**config.mk**
```make
export PLATFORM = ihp-sg13g2
export DESIGN_NAME = burst_ctrl
export DESIGN_NICKNAME = d
export VERILOG_FILES = /design/src/rtl/burst_ctrl.sv
export SDC_FILE = /design/constraint.sdc
export NUM_CORES = 1
export LEC_CHECK = 0
export ABC_AREA = 1
export BUFFER_PORTS_ARGS = -buffer_cell sg13g2_buf_2
export CELL_PAD_IN_SITES_DETAIL_PLACEMENT = 1
export CELL_PAD_IN_SITES_GLOBAL_PLACEMENT = 2
export CORE_AREA = 25 25 88 91
export CTS_BUF_LIST = sg13g2_buf_4 sg13g2_buf_8
export DETAILED_ROUTE_END_ITERATION = 10
export DIE_AREA = 0 0 113 116
export PLACE_DENSITY_LB_ADDON = 0.1
export SYNTH_ARGS = -nofsm -noshare
export SYNTH_HDL_FRONTEND = slang
export SYNTH_SLANG_ARGS = --single-unit
```
**constraint.sdc**
```tcl
create_clock -name clk -period 0.8 [get_ports clk]
set_input_delay 0.24 -clock clk [delete_from_list [all_inputs] [get_ports clk]]
set_output_delay 0.24 -clock clk [all_outputs]
set_load 0.05 [all_outputs]
```
**src/rtl/burst_ctrl.sv**
```systemverilog
// burst_ctrl: burst master controller that opens the burst_enable window, waits for the
// master grant and counts qualified beats. Stall abort is enabled by BURST_CTRL_STALL_ABORT_EN.
module burst_ctrl #(
   parameter int unsigned BURST_LEN     = 6,
   parameter int unsigned GRANT_TIMEOUT = 4,
   parameter int unsigned STALL_MAX     = 3,
   localparam int unsigned CNT_W = $clog2(BURST_LEN + 1)
) (
   input  logic             clk,
   input  logic             rst,
   input  logic             burst_req_i,
   input  logic             master_busy_i,
   input  logic             slave_busy_i,
   output logic             burst_enable_o,
   output logic             beat_valid_o,
   output logic [CNT_W-1:0] beat_cnt_o,
   output logic             burst_done_o,
   output logic             burst_err_o
);

   localparam int unsigned WAIT_W = (GRANT_TIMEOUT > 0) ? $clog2(GRANT_TIMEOUT + 1) : 1;

   typedef enum logic [2:0] {
      S_IDLE,
      S_WAIT_M,
      S_XFER,
      S_DONE,
      S_ERR
   } state_t;

   state_t             state_q;
   logic [WAIT_W-1:0]  wait_cnt_q;
   logic [CNT_W-1:0]   beat_cnt_q;
   logic               burst_enable_q;
   logic               beat_valid_q;
   logic               burst_done_q;
   logic               burst_err_q;
   logic               beat_c;

   assign beat_c = !master_busy_i && !slave_busy_i;

`ifdef BURST_CTRL_STALL_ABORT_EN
   localparam int unsigned STALL_W = (STALL_MAX > 0) ? $clog2(STALL_MAX + 1) : 1;
   logic [STALL_W-1:0] stall_cnt_q;
`else
   // STALL_MAX only shapes the stall abort path; keep the parameter referenced.
   if (STALL_MAX == 0) begin : g_no_stall_abort
   end
`endif

   // Window/pulse outputs follow the state held during the previous cycle.
   always_ff @(posedge clk or posedge rst) begin
      if (rst) begin
         state_q        <= S_IDLE;
         wait_cnt_q     <= '0;
         beat_cnt_q     <= '0;
         burst_enable_q <= 1'b0;
         beat_valid_q   <= 1'b0;
         burst_done_q   <= 1'b0;
         burst_err_q    <= 1'b0;
`ifdef BURST_CTRL_STALL_ABORT_EN
         stall_cnt_q    <= '0;
`endif
      end else begin
         burst_enable_q <= (state_q == S_WAIT_M) || (state_q == S_XFER);
         burst_done_q   <= (state_q == S_DONE);
         burst_err_q    <= (state_q == S_ERR);
         beat_valid_q   <= 1'b0;
         case (state_q)
            S_IDLE: begin
               if (burst_req_i) begin
                  state_q    <= S_WAIT_M;
                  wait_cnt_q <= '0;
                  beat_cnt_q <= '0;
`ifdef BURST_CTRL_STALL_ABORT_EN
                  stall_cnt_q <= '0;
`endif
               end
            end
            S_WAIT_M: begin
               if (!master_busy_i) begin
                  state_q <= S_XFER;
               end else if (wait_cnt_q == WAIT_W'(GRANT_TIMEOUT)) begin
                  state_q <= S_ERR;
               end else begin
                  wait_cnt_q <= wait_cnt_q + WAIT_W'(1);
               end
            end
            S_XFER: begin
               if (beat_c) begin
                  beat_valid_q <= 1'b1;
                  beat_cnt_q   <= beat_cnt_q + CNT_W'(1);
`ifdef BURST_CTRL_STALL_ABORT_EN
                  stall_cnt_q  <= '0;
`endif
                  if (beat_cnt_q == CNT_W'(BURST_LEN - 1)) begin
                     state_q <= S_DONE;
                  end
               end else begin
`ifdef BURST_CTRL_STALL_ABORT_EN
                  if (stall_cnt_q == STALL_W'(STALL_MAX)) begin
                     state_q <= S_ERR;
                  end else begin
                     stall_cnt_q <= stall_cnt_q + STALL_W'(1);
                  end
`endif
               end
            end
            S_DONE:  state_q <= S_IDLE;
            S_ERR:   state_q <= S_IDLE;
            default: state_q <= S_IDLE;
         endcase
      end
   end

   assign burst_enable_o = burst_enable_q;
   assign beat_valid_o   = beat_valid_q;
   assign beat_cnt_o     = beat_cnt_q;
   assign burst_done_o   = burst_done_q;
   assign burst_err_o    = burst_err_q;

endmodule

```
==> flow_results.xml, run 1 <==
<?xml version="1.0" encoding="UTF-8"?>
<metrics>
  <group name="placement">
    <metric name="place.gp.congestion" unit="">0.472</metric>
    <metric name="place_hpwl" unit="um">1860</metric>
    <metric name="portBuffers" unit="">11</metric>
    <metric name="placed_cells_incl_taps" unit="">105</metric>
    <metric name="area_post_placement" unit="sq um">1400</metric>
  </group>
  <group name="floorplan">
    <metric name="floorplan.core_area" unit="sq um">4010</metric>
    <metric name="floorplan.rows" unit="">17</metric>
    <metric name="boundaryPins" unit="">12</metric>
    <metric name="floorplan.initialDensity" unit="">0.290</metric>
    <metric name="nWellTaps" unit="">0</metric>
    <metric name="die_width" unit="um">113</metric>
    <metric name="die_area" unit="sq um">13100</metric>
    <metric name="die_h" unit="um">116</metric>
  </group>
  <group name="yosys">
    <metric name="synth_fp_nets" unit="">81</metric>
    <metric name="synthesis.yosys.warnings" unit="">1</metric>
    <metric name="area_of_the_mapped_netlist" unit="sq um">1160</metric>
    <metric name="synth.avg_cell_area" unit="sq um">15.3</metric>
    <metric name="synth.distinct_cells" unit="">17</metric>
    <metric name="synth-seq-area-share" unit="">0.548</metric>
    <metric name="ys_seq_elements" unit="">13</metric>
    <metric name="post_synth_inst_count" unit="">76</metric>
  </group>
  <group name="global_routing">
    <metric name="global_route.overflow_total" unit="">0</metric>
    <metric name="grt_max_degree" unit="">8</metric>
    <metric name="first_global_vias" unit="">643</metric>
    <metric name="antenna_violations_before_repair" unit="">0</metric>
    <metric name="first_pass_grt_wire_length" unit="um">3770</metric>
    <metric name="gr-usage-all-layers" unit="">0.0260</metric>
  </group>
  <group name="min_path">
    <metric name="min-delay-path-class" unit="">in -&gt; reg</metric>
  </group>
  <group name="drt">
    <metric name="wirelength" unit="um">2350</metric>
    <metric name="drt_pre_antenna_iters" unit="">2</metric>
    <metric name="avgViaCountPerCell" unit="">5.10</metric>
    <metric name="dr_vias" unit="">586</metric>
    <metric name="drcViolationCount" unit="">0</metric>
    <metric name="detail_route.wl_per_cell" unit="um">20.4</metric>
    <metric name="post_route_ant_nets" unit="">0</metric>
    <metric name="initialDrtViolationCount" unit="">32</metric>
  </group>
  <group name="power">
    <metric name="peakVddDrop" unit="mV">11.6</metric>
    <metric name="p_comb_frac" unit="">0.393</metric>
    <metric name="power.share.switching" unit="">0.319</metric>
    <metric name="p_switching" unit="uW">789</metric>
    <metric name="share_clk_of_total_power" unit="">0.112</metric>
    <metric name="powerDensity" unit="nW/um^2">1560</metric>
    <metric name="power_report.internal_total" unit="mW">1.68</metric>
    <metric name="p_leak" unit="nW">150</metric>
    <metric name="power.total" unit="mW">2.47</metric>
    <metric name="share_seq_of_total_power" unit="">0.495</metric>
  </group>
  <group name="layout">
    <metric name="antenna-diode-count" unit="">0</metric>
    <metric name="area.growth.synth_to_final" unit="%">36.3</metric>
    <metric name="proportion_of_layout_cells_with_a_drive_suffix_above_1" unit="">0.400</metric>
    <metric name="n_fill_cell" unit="">299</metric>
    <metric name="finish.instance_area" unit="sq um">1590</metric>
    <metric name="nets" unit="">121</metric>
    <metric name="layout_commonest_cell" unit="">sg13g2_buf_1</metric>
    <metric name="final_cell_count_without_fillers" unit="">115</metric>
    <metric name="most-common-layout-cells" unit="">sg13g2_buf_1 (19), sg13g2_nand2_1 (14), sg13g2_buf_2 (14)</metric>
  </group>
  <group name="worst_setup_path">
    <metric name="critical_path.cell_chain" unit="">inv_2, nor3_2, buf_1, nand2_2, nand2_2, nand2_1, nand2_1</metric>
    <metric name="critical_path.n_buffers_inverters" unit="">2</metric>
    <metric name="critical_path.top_delay_family" unit="">simple AND/OR/NAND/NOR gates</metric>
    <metric name="critPathKind" unit="">reg -&gt; reg</metric>
    <metric name="crit_path_top_delay_cell" unit="">sg13g2_dfrbpq_2</metric>
    <metric name="cp.required" unit="ps">860</metric>
    <metric name="cp-start-kind" unit="">flip-flop</metric>
    <metric name="critPathArrivalTime" unit="ps">880</metric>
    <metric name="timing.critical_path.slowest_cell_delay" unit="ps">200</metric>
    <metric name="worstPathMaxFanout" unit="">4</metric>
    <metric name="critPathCaptureType" unit="">flip-flop</metric>
  </group>
  <group name="timing">
    <metric name="report.final.hold_viol_count" unit="">0</metric>
    <metric name="final_hold_slack" unit="ps">290</metric>
    <metric name="finalSetupViolCount" unit="">4</metric>
    <metric name="number_of_max_fanout_violations_in_the_final_report" unit="">0</metric>
    <metric name="final_period_minus_worst_setup_slack" unit="ps">827</metric>
    <metric name="crit_share_post_route" unit="">1.03</metric>
    <metric name="clock_skew" unit="ps">4.32</metric>
    <metric name="post-route-worst-setup-slack" unit="ps">-27.1</metric>
    <metric name="grt_setup_unrepaired" unit="">true</metric>
    <metric name="timing.max_slew.rel_slack" unit="">0.939</metric>
    <metric name="achievable_clock_frequency" unit="MHz">1210</metric>
    <metric name="actual_slew_at_the_worst_max_slew_pin" unit="ps">153</metric>
    <metric name="slew_violations" unit="">0</metric>
    <metric name="setup_tns" unit="ps">-78.6</metric>
  </group>
  <group name="clock_network">
    <metric name="cts_tree" unit="">done</metric>
    <metric name="clock_tree.root_cell" unit="">sg13g2_buf_4</metric>
    <metric name="cts.sink_count" unit="">13</metric>
    <metric name="cts.htree.levels" unit="">1</metric>
    <metric name="clock_path_buffers" unit="">2</metric>
    <metric name="count_of_hold_fix_buffers_inserted_at_cts" unit="">0</metric>
    <metric name="clkTransAtPathRegs" unit="ps">50</metric>
    <metric name="numCtsBuffers" unit="">3</metric>
    <metric name="worstSkewPairLatency" unit="ps">170</metric>
  </group>
  <group name="status">
    <metric name="status" unit="">finished, violations left</metric>
    <metric name="failed_checks" unit="">negative setup slack</metric>
  </group>
  <group name="flow_run">
    <metric name="drv_cap" unit="">0</metric>
  </group>
</metrics>
## per-stage QoR
stage | setup WS, ps | util
2_1_floorplan | 25.1 | -
3_3_place_gp | -90.3 | 0.349
3_5_place_dp | -80.2 | 0.349
4_1_cts | -55.1 | 0.376
5_1_grt | -105 | 0.395
6_report | -27.1 | 0.395
## cells by family after synthesis
| logic type | after synthesis | share of synthesized area |
|---|---|---|
| flops | 13 | 0.548 |
| compound gates | 5 | 0.0421 |
| xor+xnor | 1 | 0.0125 |
| buf+inv | 11 | 0.0546 |
| simple gates | 46 | 0.343 |
## registers in the layout (all words and copies together) (netlist names)
name	cells
burst_done_o	1
burst_err_o	1
beat_cnt_o	3
beat_valid_o	1
wait_cnt_q	3
burst_enable_o	1
state_q	3
## Yosys cell counts
cell              n  area, sq um
sg13g2_nand2_1   20          145
sg13g2_dfrbpq_1  13          637
sg13g2_inv_1      9         49.0
sg13g2_nand3_1    8         72.6
sg13g2_nor2_1     5         36.3
sg13g2_a21oi_1    3         27.2
sg13g2_nand2_2    3         32.7
sg13g2_nor3_1     3         27.2
sg13g2_inv_2      2         14.5
sg13g2_nand3b_1   2         25.4
sg13g2_nor2_2     2         21.8
sg13g2_a21o_1     1         12.7
sg13g2_and3_1     1         12.7
sg13g2_nand2b_1   1         9.07
sg13g2_nor3_2     1         16.3
sg13g2_o21ai_1    1         9.07
sg13g2_xor2_1     1         14.5
## layout make-up
| type | instances | area [sq um] | share of cell area |
|---|---|---|---|
| clock buffers | 3 | 43.5 | 0.0275 |
| multi-input cells | 52 | 508 | 0.320 |
| repair buffers | 35 | 312 | 0.197 |
| inverters | 11 | 68.9 | 0.0435 |
| clock inverters | 1 | 5.44 | 0.00343 |
| flip-flops and latches | 13 | 648 | 0.408 |
## tightest hold or removal path: cells and delay by family
kind | cells | cell delay [ps]
buf+inv | 2 | 90
simple gates | 2 | 100
## path summary, 6_finish.rpt
check                      cells after the start     startpoint             to  slack [ps]
setup / recovery                               7     state_q[0]  wait_cnt_q[1]         -30
hold / removal                                 4   slave_busy_i   beat_valid_o         290
setup reg to reg                               7     state_q[0]  wait_cnt_q[1]         -30
hold reg to reg                                2  beat_cnt_o[2]  beat_cnt_o[2]         310
max in group asynchronous                      3            rst   burst_done_o         300
min in group asynchronous                      3            rst  beat_cnt_o[2]         410
## metal layers
| layer | vias to the layer above | global-route usage | part of all wire | routed length (um) |
|---|---|---|---|---|
| Metal5 | - | 0 | 0 | 0 |
| Metal3 | 0 | 0.0389 | 0.39 | 927 |
| Metal1 | 331 | - | - | - |
| Metal2 | 255 | 0.0679 | 0.61 | 1420 |
| Metal4 | 0 | 0 | 0 | 0 |
## power by group through the flow
stage,clock network (mW),logic (mW),registers (mW)
2_1_floorplan,0,0.340,1.35
3_3_place_gp,0,0.778,1.22
3_5_place_dp,0,0.778,1.23
4_1_cts,0.291,0.872,1.23
5_1_grt,0.314,1.07,1.24
6_report,0.276,0.972,1.22
## timing repair
action                                  in CTS  in global routing
cloned                                       0                  0
setup buffers                                2                  4
pin swaps                                    1                 10
endpoints found under the setup margin       9                 11
endpoints found under the hold margin        0                  0
resized for setup                           12                 12
(Power assumes the default switching activity.)
==> run 2: changes to the inputs <==
SKIP_CTS_REPAIR_TIMING = 1   (was unset)
==> run 2 against run 1 <==
  * The run still ends with negative setup slack unresolved
  * Fmax down 6.3%
  * Clock skew barely moved
  * Critical endpoint is now wait_cnt_q[0]
  * Setup slack worse by 56 ps
  * Via count is 1.9% higher
  * Critical path depth rose by 1
  * Final cell count stayed put
  * Highest routed layer is now Metal4
  * Global-route usage down 0.16 points
  * Flip-flop and latch count unchanged
  * Non-clock buffer count unchanged
  * Power about the same
  * Worst hold slack improved by 0.57 ps
==> flow_results.xml, run 2 (synthesis results as in run 1) <==
<?xml version="1.0" encoding="UTF-8"?>
<metrics>
  <group name="power">
    <metric name="p_leak" unit="nW">149</metric>
    <metric name="share_clk_of_total_power" unit="">0.112</metric>
    <metric name="p_switching" unit="uW">795</metric>
    <metric name="peakVddDrop" unit="mV">17.4</metric>
    <metric name="share_seq_of_total_power" unit="">0.495</metric>
    <metric name="p_comb_frac" unit="">0.394</metric>
    <metric name="power.share.switching" unit="">0.322</metric>
    <metric name="power_report.internal_total" unit="mW">1.68</metric>
    <metric name="powerDensity" unit="nW/um^2">1560</metric>
  </group>
  <group name="drt">
    <metric name="wirelength" unit="um">2340</metric>
    <metric name="dr_vias" unit="">597</metric>
    <metric name="detail_route.wl_per_cell" unit="um">20.3</metric>
    <metric name="wl_metal4" unit="um">7</metric>
    <metric name="drt_pre_antenna_iters" unit="">2</metric>
    <metric name="avgViaCountPerCell" unit="">5.19</metric>
    <metric name="metal3_wire_len" unit="um">952</metric>
    <metric name="detail_route.wirelength.metal2" unit="um">1380</metric>
    <metric name="routed.top_layer" unit="">Metal4</metric>
    <metric name="initialDrtViolationCount" unit="">28</metric>
    <metric name="post_route_ant_nets" unit="">0</metric>
    <metric name="drcViolationCount" unit="">0</metric>
  </group>
  <group name="timing">
    <metric name="slew_violations" unit="">0</metric>
    <metric name="number_of_max_fanout_violations_in_the_final_report" unit="">0</metric>
    <metric name="achievable_clock_frequency" unit="MHz">1130</metric>
    <metric name="clock_skew" unit="ps">4.56</metric>
    <metric name="timing.max_slew.rel_slack" unit="">0.941</metric>
    <metric name="post-route-worst-setup-slack" unit="ps">-82.9</metric>
    <metric name="final_period_minus_worst_setup_slack" unit="ps">883</metric>
    <metric name="final_hold_slack" unit="ps">291</metric>
    <metric name="grt_setup_unrepaired" unit="">true</metric>
    <metric name="finalSetupViolCount" unit="">5</metric>
    <metric name="setup_tns" unit="ps">-256</metric>
    <metric name="report.final.hold_viol_count" unit="">0</metric>
    <metric name="crit_share_post_route" unit="">1.10</metric>
    <metric name="actual_slew_at_the_worst_max_slew_pin" unit="ps">149</metric>
  </group>
  <group name="placement">
    <metric name="portBuffers" unit="">11</metric>
    <metric name="place.gp.congestion" unit="">0.472</metric>
    <metric name="placed_cells_incl_taps" unit="">105</metric>
    <metric name="area_post_placement" unit="sq um">1400</metric>
    <metric name="place_hpwl" unit="um">1860</metric>
  </group>
  <group name="floorplan">
    <metric name="die_h" unit="um">116</metric>
    <metric name="floorplan.initialDensity" unit="">0.290</metric>
    <metric name="die_area" unit="sq um">13100</metric>
    <metric name="nWellTaps" unit="">0</metric>
    <metric name="floorplan.core_area" unit="sq um">4010</metric>
    <metric name="floorplan.rows" unit="">17</metric>
    <metric name="boundaryPins" unit="">12</metric>
    <metric name="die_width" unit="um">113</metric>
  </group>
  <group name="worst_setup_path">
    <metric name="reg2reg_setup_slack" unit="ps">-80</metric>
    <metric name="depth_of_the_worst_register_to_register_path" unit="">8</metric>
    <metric name="critPathKind" unit="">reg -&gt; reg</metric>
    <metric name="cp-start-kind" unit="">flip-flop</metric>
    <metric name="critPathArrivalTime" unit="ps">940</metric>
    <metric name="critical_path.reg2reg.startpoint" unit="">state_q[0]</metric>
    <metric name="worstPathMaxFanout" unit="">4</metric>
    <metric name="crit-reg2reg-capture" unit="">wait_cnt_q[0]</metric>
    <metric name="cp.required" unit="ps">860</metric>
    <metric name="critPathCaptureType" unit="">flip-flop</metric>
  </group>
  <group name="layout">
    <metric name="layout_commonest_cell" unit="">sg13g2_buf_1</metric>
    <metric name="most-common-layout-cells" unit="">sg13g2_buf_1 (21), sg13g2_nand2_1 (14), sg13g2_buf_2 (12)</metric>
    <metric name="area.growth.synth_to_final" unit="%">36.5</metric>
    <metric name="nets" unit="">121</metric>
    <metric name="post-route-util" unit="">0.396</metric>
    <metric name="n_fill_cell" unit="">303</metric>
    <metric name="finish.instance_area" unit="sq um">1590</metric>
    <metric name="proportion_of_layout_cells_with_a_drive_suffix_above_1" unit="">0.391</metric>
    <metric name="antenna-diode-count" unit="">0</metric>
    <metric name="final_cell_count_without_fillers" unit="">115</metric>
  </group>
  <group name="min_path">
    <metric name="min-delay-path-class" unit="">in -&gt; reg</metric>
    <metric name="min_from" unit="">slave_busy_i</metric>
    <metric name="worst_hold_path.num_cells" unit="">4</metric>
    <metric name="hold_path_end" unit="">beat_valid_o</metric>
  </group>
  <group name="global_routing">
    <metric name="grt_max_degree" unit="">8</metric>
    <metric name="antenna_violations_before_repair" unit="">0</metric>
    <metric name="first_pass_grt_wire_length" unit="um">3540</metric>
    <metric name="global_route.overflow_total" unit="">0</metric>
    <metric name="first_global_vias" unit="">622</metric>
    <metric name="gr-usage-all-layers" unit="">0.0244</metric>
  </group>
  <group name="status">
    <metric name="status" unit="">finished, violations left</metric>
    <metric name="failed_checks" unit="">negative setup slack</metric>
  </group>
  <group name="clock_network">
    <metric name="cts.htree.levels" unit="">1</metric>
    <metric name="cts.sink_count" unit="">13</metric>
    <metric name="numCtsBuffers" unit="">3</metric>
    <metric name="cts_tree" unit="">done</metric>
    <metric name="clock_path_buffers" unit="">2</metric>
    <metric name="worstSkewPairLatency" unit="ps">170</metric>
    <metric name="clkTransAtPathRegs" unit="ps">50</metric>
    <metric name="clock_tree.root_cell" unit="">sg13g2_buf_4</metric>
  </group>
  <group name="flow_run">
    <metric name="drv_cap" unit="">0</metric>
  </group>
</metrics>
[run 2: cell type report]
| cell class | instances | area, sq um | share of cell area |
|---|---|---|---|
| Sequential cell | 13 | 646 | 0.407 |
| Multi-Input combinational cell | 52 | 513 | 0.323 |
| Clock buffer | 3 | 43.5 | 0.0274 |
| Timing Repair Buffer | 35 | 308 | 0.194 |
| Clock inverter | 1 | 5.44 | 0.00343 |
| Inverter | 11 | 70.8 | 0.0446 |
[run 2: critical path, stage by stage, from the launching register on]
cell	delay, ps
sg13g2_dfrbpq_2	200
sg13g2_inv_2	30
sg13g2_nor3_2	150
sg13g2_buf_1	110
sg13g2_nand2_2	50
sg13g2_nand2_2	50
sg13g2_nand2_2	80
sg13g2_nand2_1	50
sg13g2_nand2_1	50
[run 2: power by group through the flow]
stage                     sequential [mW]  combinational (mW)  clock, mW
after CTS                            1.21               0.782      0.291
after floorplan                      1.35               0.340          0
after global placement               1.22               0.778          0
final                                1.22               0.972      0.276
after global routing                 1.24                1.07      0.314
after detailed placement             1.23               0.778          0
[run 2: routing by layer]
metal	up-vias	GRT usage
Metal4	0	0
Metal2	265	0.0619
Metal3	2	0.0381
Metal1	330	-
Metal5	-	0
[run 2: worst max path at each step]
stage                        startpoint       endpoint  slack [ps]
after floorplan           beat_cnt_o[0]     state_q[0]          30
after global placement       state_q[2]  wait_cnt_q[1]         -90
after detailed placement     state_q[0]  wait_cnt_q[1]         -80
after CTS                    state_q[0]  wait_cnt_q[1]        -100
after global routing         state_q[0]  wait_cnt_q[0]        -140
final                        state_q[0]  wait_cnt_q[0]         -80
[run 2: through the flow]
step / worst slack [ps] / power, mW
2_1_floorplan: 25.1 / 1.69
3_3_place_gp: -90.3 / 2.00
4_1_cts: -99.9 / 2.29
3_5_place_dp: -80.2 / 2.00
5_1_grt: -145 / 2.62
6_report: -82.9 / 2.47
==> run 3: changes to the inputs <==
BUFFER_PORTS_ARGS = -buffer_cell sg13g2_buf_4   (was -buffer_cell sg13g2_buf_2)
==> run 3 against run 2 <==
  * The run still ends with negative setup slack unresolved
  * Flip-flop and latch count unchanged
  * Via count down 4.5%
  * Non-clock buffer count down 4
  * Critical path depth decreased by 7
  * Final cell count decreased by 3.5%
  * Combinational power shrank 10%
  * Worst hold slack better by 13 ps
  * Critical endpoint is now beat_cnt_o[0]
  * Largest cell class unchanged
==> flow_results.xml, run 3 (synthesis results as in run 1) <==
<?xml version="1.0" encoding="UTF-8"?>
<metrics>
  <group name="power">
    <metric name="p_comb_frac" unit="">0.367</metric>
    <metric name="power.share.switching" unit="">0.319</metric>
    <metric name="share_seq_of_total_power" unit="">0.513</metric>
    <metric name="share_clk_of_total_power" unit="">0.119</metric>
    <metric name="powerDensity" unit="nW/um^2">1510</metric>
    <metric name="power.total" unit="mW">2.37</metric>
    <metric name="power_report.internal_total" unit="mW">1.61</metric>
    <metric name="peakVddDrop" unit="mV">5.45</metric>
    <metric name="p_switching" unit="uW">757</metric>
    <metric name="p_leak" unit="nW">149</metric>
  </group>
  <group name="clock_network">
    <metric name="worstSkewPairLatency" unit="ps">180</metric>
    <metric name="clock_tree.root_cell" unit="">sg13g2_buf_4</metric>
    <metric name="numCtsBuffers" unit="">3</metric>
    <metric name="cts_tree" unit="">done</metric>
    <metric name="clkTransAtPathRegs" unit="ps">50</metric>
    <metric name="cts.htree.levels" unit="">1</metric>
    <metric name="clock_path_buffers" unit="">2</metric>
    <metric name="cts.sink_count" unit="">13</metric>
  </group>
  <group name="worst_setup_path">
    <metric name="critPathArrivalTime" unit="ps">620</metric>
    <metric name="critical_path.top_delay_family" unit="">flip-flops</metric>
    <metric name="crit_path_top_delay_cell" unit="">sg13g2_dfrbpq_1</metric>
    <metric name="worstPathMaxFanout" unit="">7</metric>
    <metric name="critPathKind" unit="">reg -&gt; out</metric>
    <metric name="critPathCaptureType" unit="">output pin</metric>
    <metric name="cp-start-kind" unit="">flip-flop</metric>
    <metric name="cp.required" unit="ps">560</metric>
    <metric name="critical_path.n_buffers_inverters" unit="">1</metric>
    <metric name="timing.critical_path.slowest_cell_delay" unit="ps">270</metric>
    <metric name="reg2reg_setup_slack" unit="ps">-60</metric>
    <metric name="critical_path.cell_chain" unit="">buf_4</metric>
  </group>
  <group name="global_routing">
    <metric name="first_pass_grt_wire_length" unit="um">3690</metric>
    <metric name="antenna_violations_before_repair" unit="">0</metric>
    <metric name="first_global_vias" unit="">619</metric>
    <metric name="global_route.overflow_total" unit="">0</metric>
    <metric name="gr-usage-all-layers" unit="">0.0256</metric>
    <metric name="grt_max_degree" unit="">8</metric>
  </group>
  <group name="status">
    <metric name="status" unit="">finished, violations left</metric>
    <metric name="failed_checks" unit="">negative setup slack</metric>
  </group>
  <group name="placement">
    <metric name="place_hpwl" unit="um">1940</metric>
    <metric name="detailedPlace.worstSlack" unit="ps">-69.5</metric>
    <metric name="place.gp.congestion" unit="">0.472</metric>
    <metric name="portBuffers" unit="">11</metric>
    <metric name="area_post_placement" unit="sq um">1450</metric>
  </group>
  <group name="floorplan">
    <metric name="floorplan.rows" unit="">17</metric>
    <metric name="die_area" unit="sq um">13100</metric>
    <metric name="boundaryPins" unit="">12</metric>
    <metric name="die_h" unit="um">116</metric>
    <metric name="die_width" unit="um">113</metric>
    <metric name="floorplan.core_area" unit="sq um">4010</metric>
    <metric name="nWellTaps" unit="">0</metric>
    <metric name="floorplan.initialDensity" unit="">0.290</metric>
  </group>
  <group name="layout">
    <metric name="area.growth.synth_to_final" unit="%">34.8</metric>
    <metric name="antenna-diode-count" unit="">0</metric>
    <metric name="n_fill_cell" unit="">305</metric>
    <metric name="nets" unit="">117</metric>
    <metric name="most-common-layout-cells" unit="">sg13g2_buf_1 (19), sg13g2_nand2_1 (14), sg13g2_buf_4 (14)</metric>
    <metric name="finish.instance_area" unit="sq um">1570</metric>
    <metric name="proportion_of_layout_cells_with_a_drive_suffix_above_1" unit="">0.333</metric>
    <metric name="layout_commonest_cell" unit="">sg13g2_buf_1</metric>
  </group>
  <group name="timing">
    <metric name="finalSetupViolCount" unit="">6</metric>
    <metric name="final_hold_slack" unit="ps">304</metric>
    <metric name="post-route-worst-setup-slack" unit="ps">-61.7</metric>
    <metric name="crit_share_post_route" unit="">1.08</metric>
    <metric name="slew_violations" unit="">0</metric>
    <metric name="number_of_max_fanout_violations_in_the_final_report" unit="">0</metric>
    <metric name="actual_slew_at_the_worst_max_slew_pin" unit="ps">154</metric>
    <metric name="report.final.hold_viol_count" unit="">0</metric>
    <metric name="timing.max_slew.rel_slack" unit="">0.939</metric>
    <metric name="grt_setup_unrepaired" unit="">true</metric>
    <metric name="final_period_minus_worst_setup_slack" unit="ps">862</metric>
    <metric name="clock_skew" unit="ps">5.89</metric>
    <metric name="achievable_clock_frequency" unit="MHz">1160</metric>
  </group>
  <group name="drt">
    <metric name="post_route_ant_nets" unit="">0</metric>
    <metric name="avgViaCountPerCell" unit="">5.14</metric>
    <metric name="detail_route.wl_per_cell" unit="um">20.8</metric>
    <metric name="initialDrtViolationCount" unit="">20</metric>
    <metric name="wirelength" unit="um">2310</metric>
    <metric name="dr_vias" unit="">570</metric>
    <metric name="drcViolationCount" unit="">0</metric>
    <metric name="drt_pre_antenna_iters" unit="">3</metric>
  </group>
  <group name="flow_run">
    <metric name="drv_cap" unit="">0</metric>
  </group>
  <group name="min_path">
    <metric name="min-delay-path-class" unit="">in -&gt; reg</metric>
  </group>
</metrics>
run 3: power groups by stage:
stage                     Sequential (mW)  Clock, mW  Combinational (mW)
final                                1.22      0.283               0.871
after global routing                 1.24      0.321               0.966
after CTS                            1.21      0.295               0.813
after detailed placement             1.23          0               0.810
after global placement               1.23          0               0.805
after floorplan                      1.35          0               0.340
run 3: per-layer routing:
metal	routed length [um]	vias to the layer above	track usage
Metal5	0	-	0
Metal4	4	0	0
Metal3	984	2	0.0395
Metal2	1320	245	0.0654
Metal1	-	323	-
run 3: final timing paths:
path / start / end / cells after the start
worst max-delay path: beat_cnt_o[0] / beat_cnt_o[0] / 1
worst min-delay path: slave_busy_i / beat_valid_o / 4
worst max register to register: state_q[0] / wait_cnt_q[2] / 8
worst min register to register: wait_cnt_q[1] / wait_cnt_q[1] / 2
max in group asynchronous: rst / wait_cnt_q[1] / 3
min in group asynchronous: rst / beat_cnt_o[2] / 3
run 3: final cells by class:
class / count / area, sq um / area share
Clock inverter: 1 / 5.44 / 0.00347
Clock buffer: 3 / 43.5 / 0.0278
Multi-Input combinational cell: 52 / 503 / 0.321
Inverter: 11 / 67.1 / 0.0428
Timing Repair Buffer: 31 / 307 / 0.196
Sequential cell: 13 / 642 / 0.410
run 3: worst min-delay path: cells and delay by family:
family / cells / cell delay, ps
buffers and inverters: 2 / 100
AND/OR/NAND/NOR: 2 / 110
run 3: metrics by stage:
stage          setup TNS, ps  instances   util
5_1_grt                 -912        111  0.391
3_3_place_gp            -411        104  0.362
4_1_cts                 -497        108  0.374
6_report                -273        111  0.391
2_1_floorplan              0         76      -
3_5_place_dp            -330        104  0.362
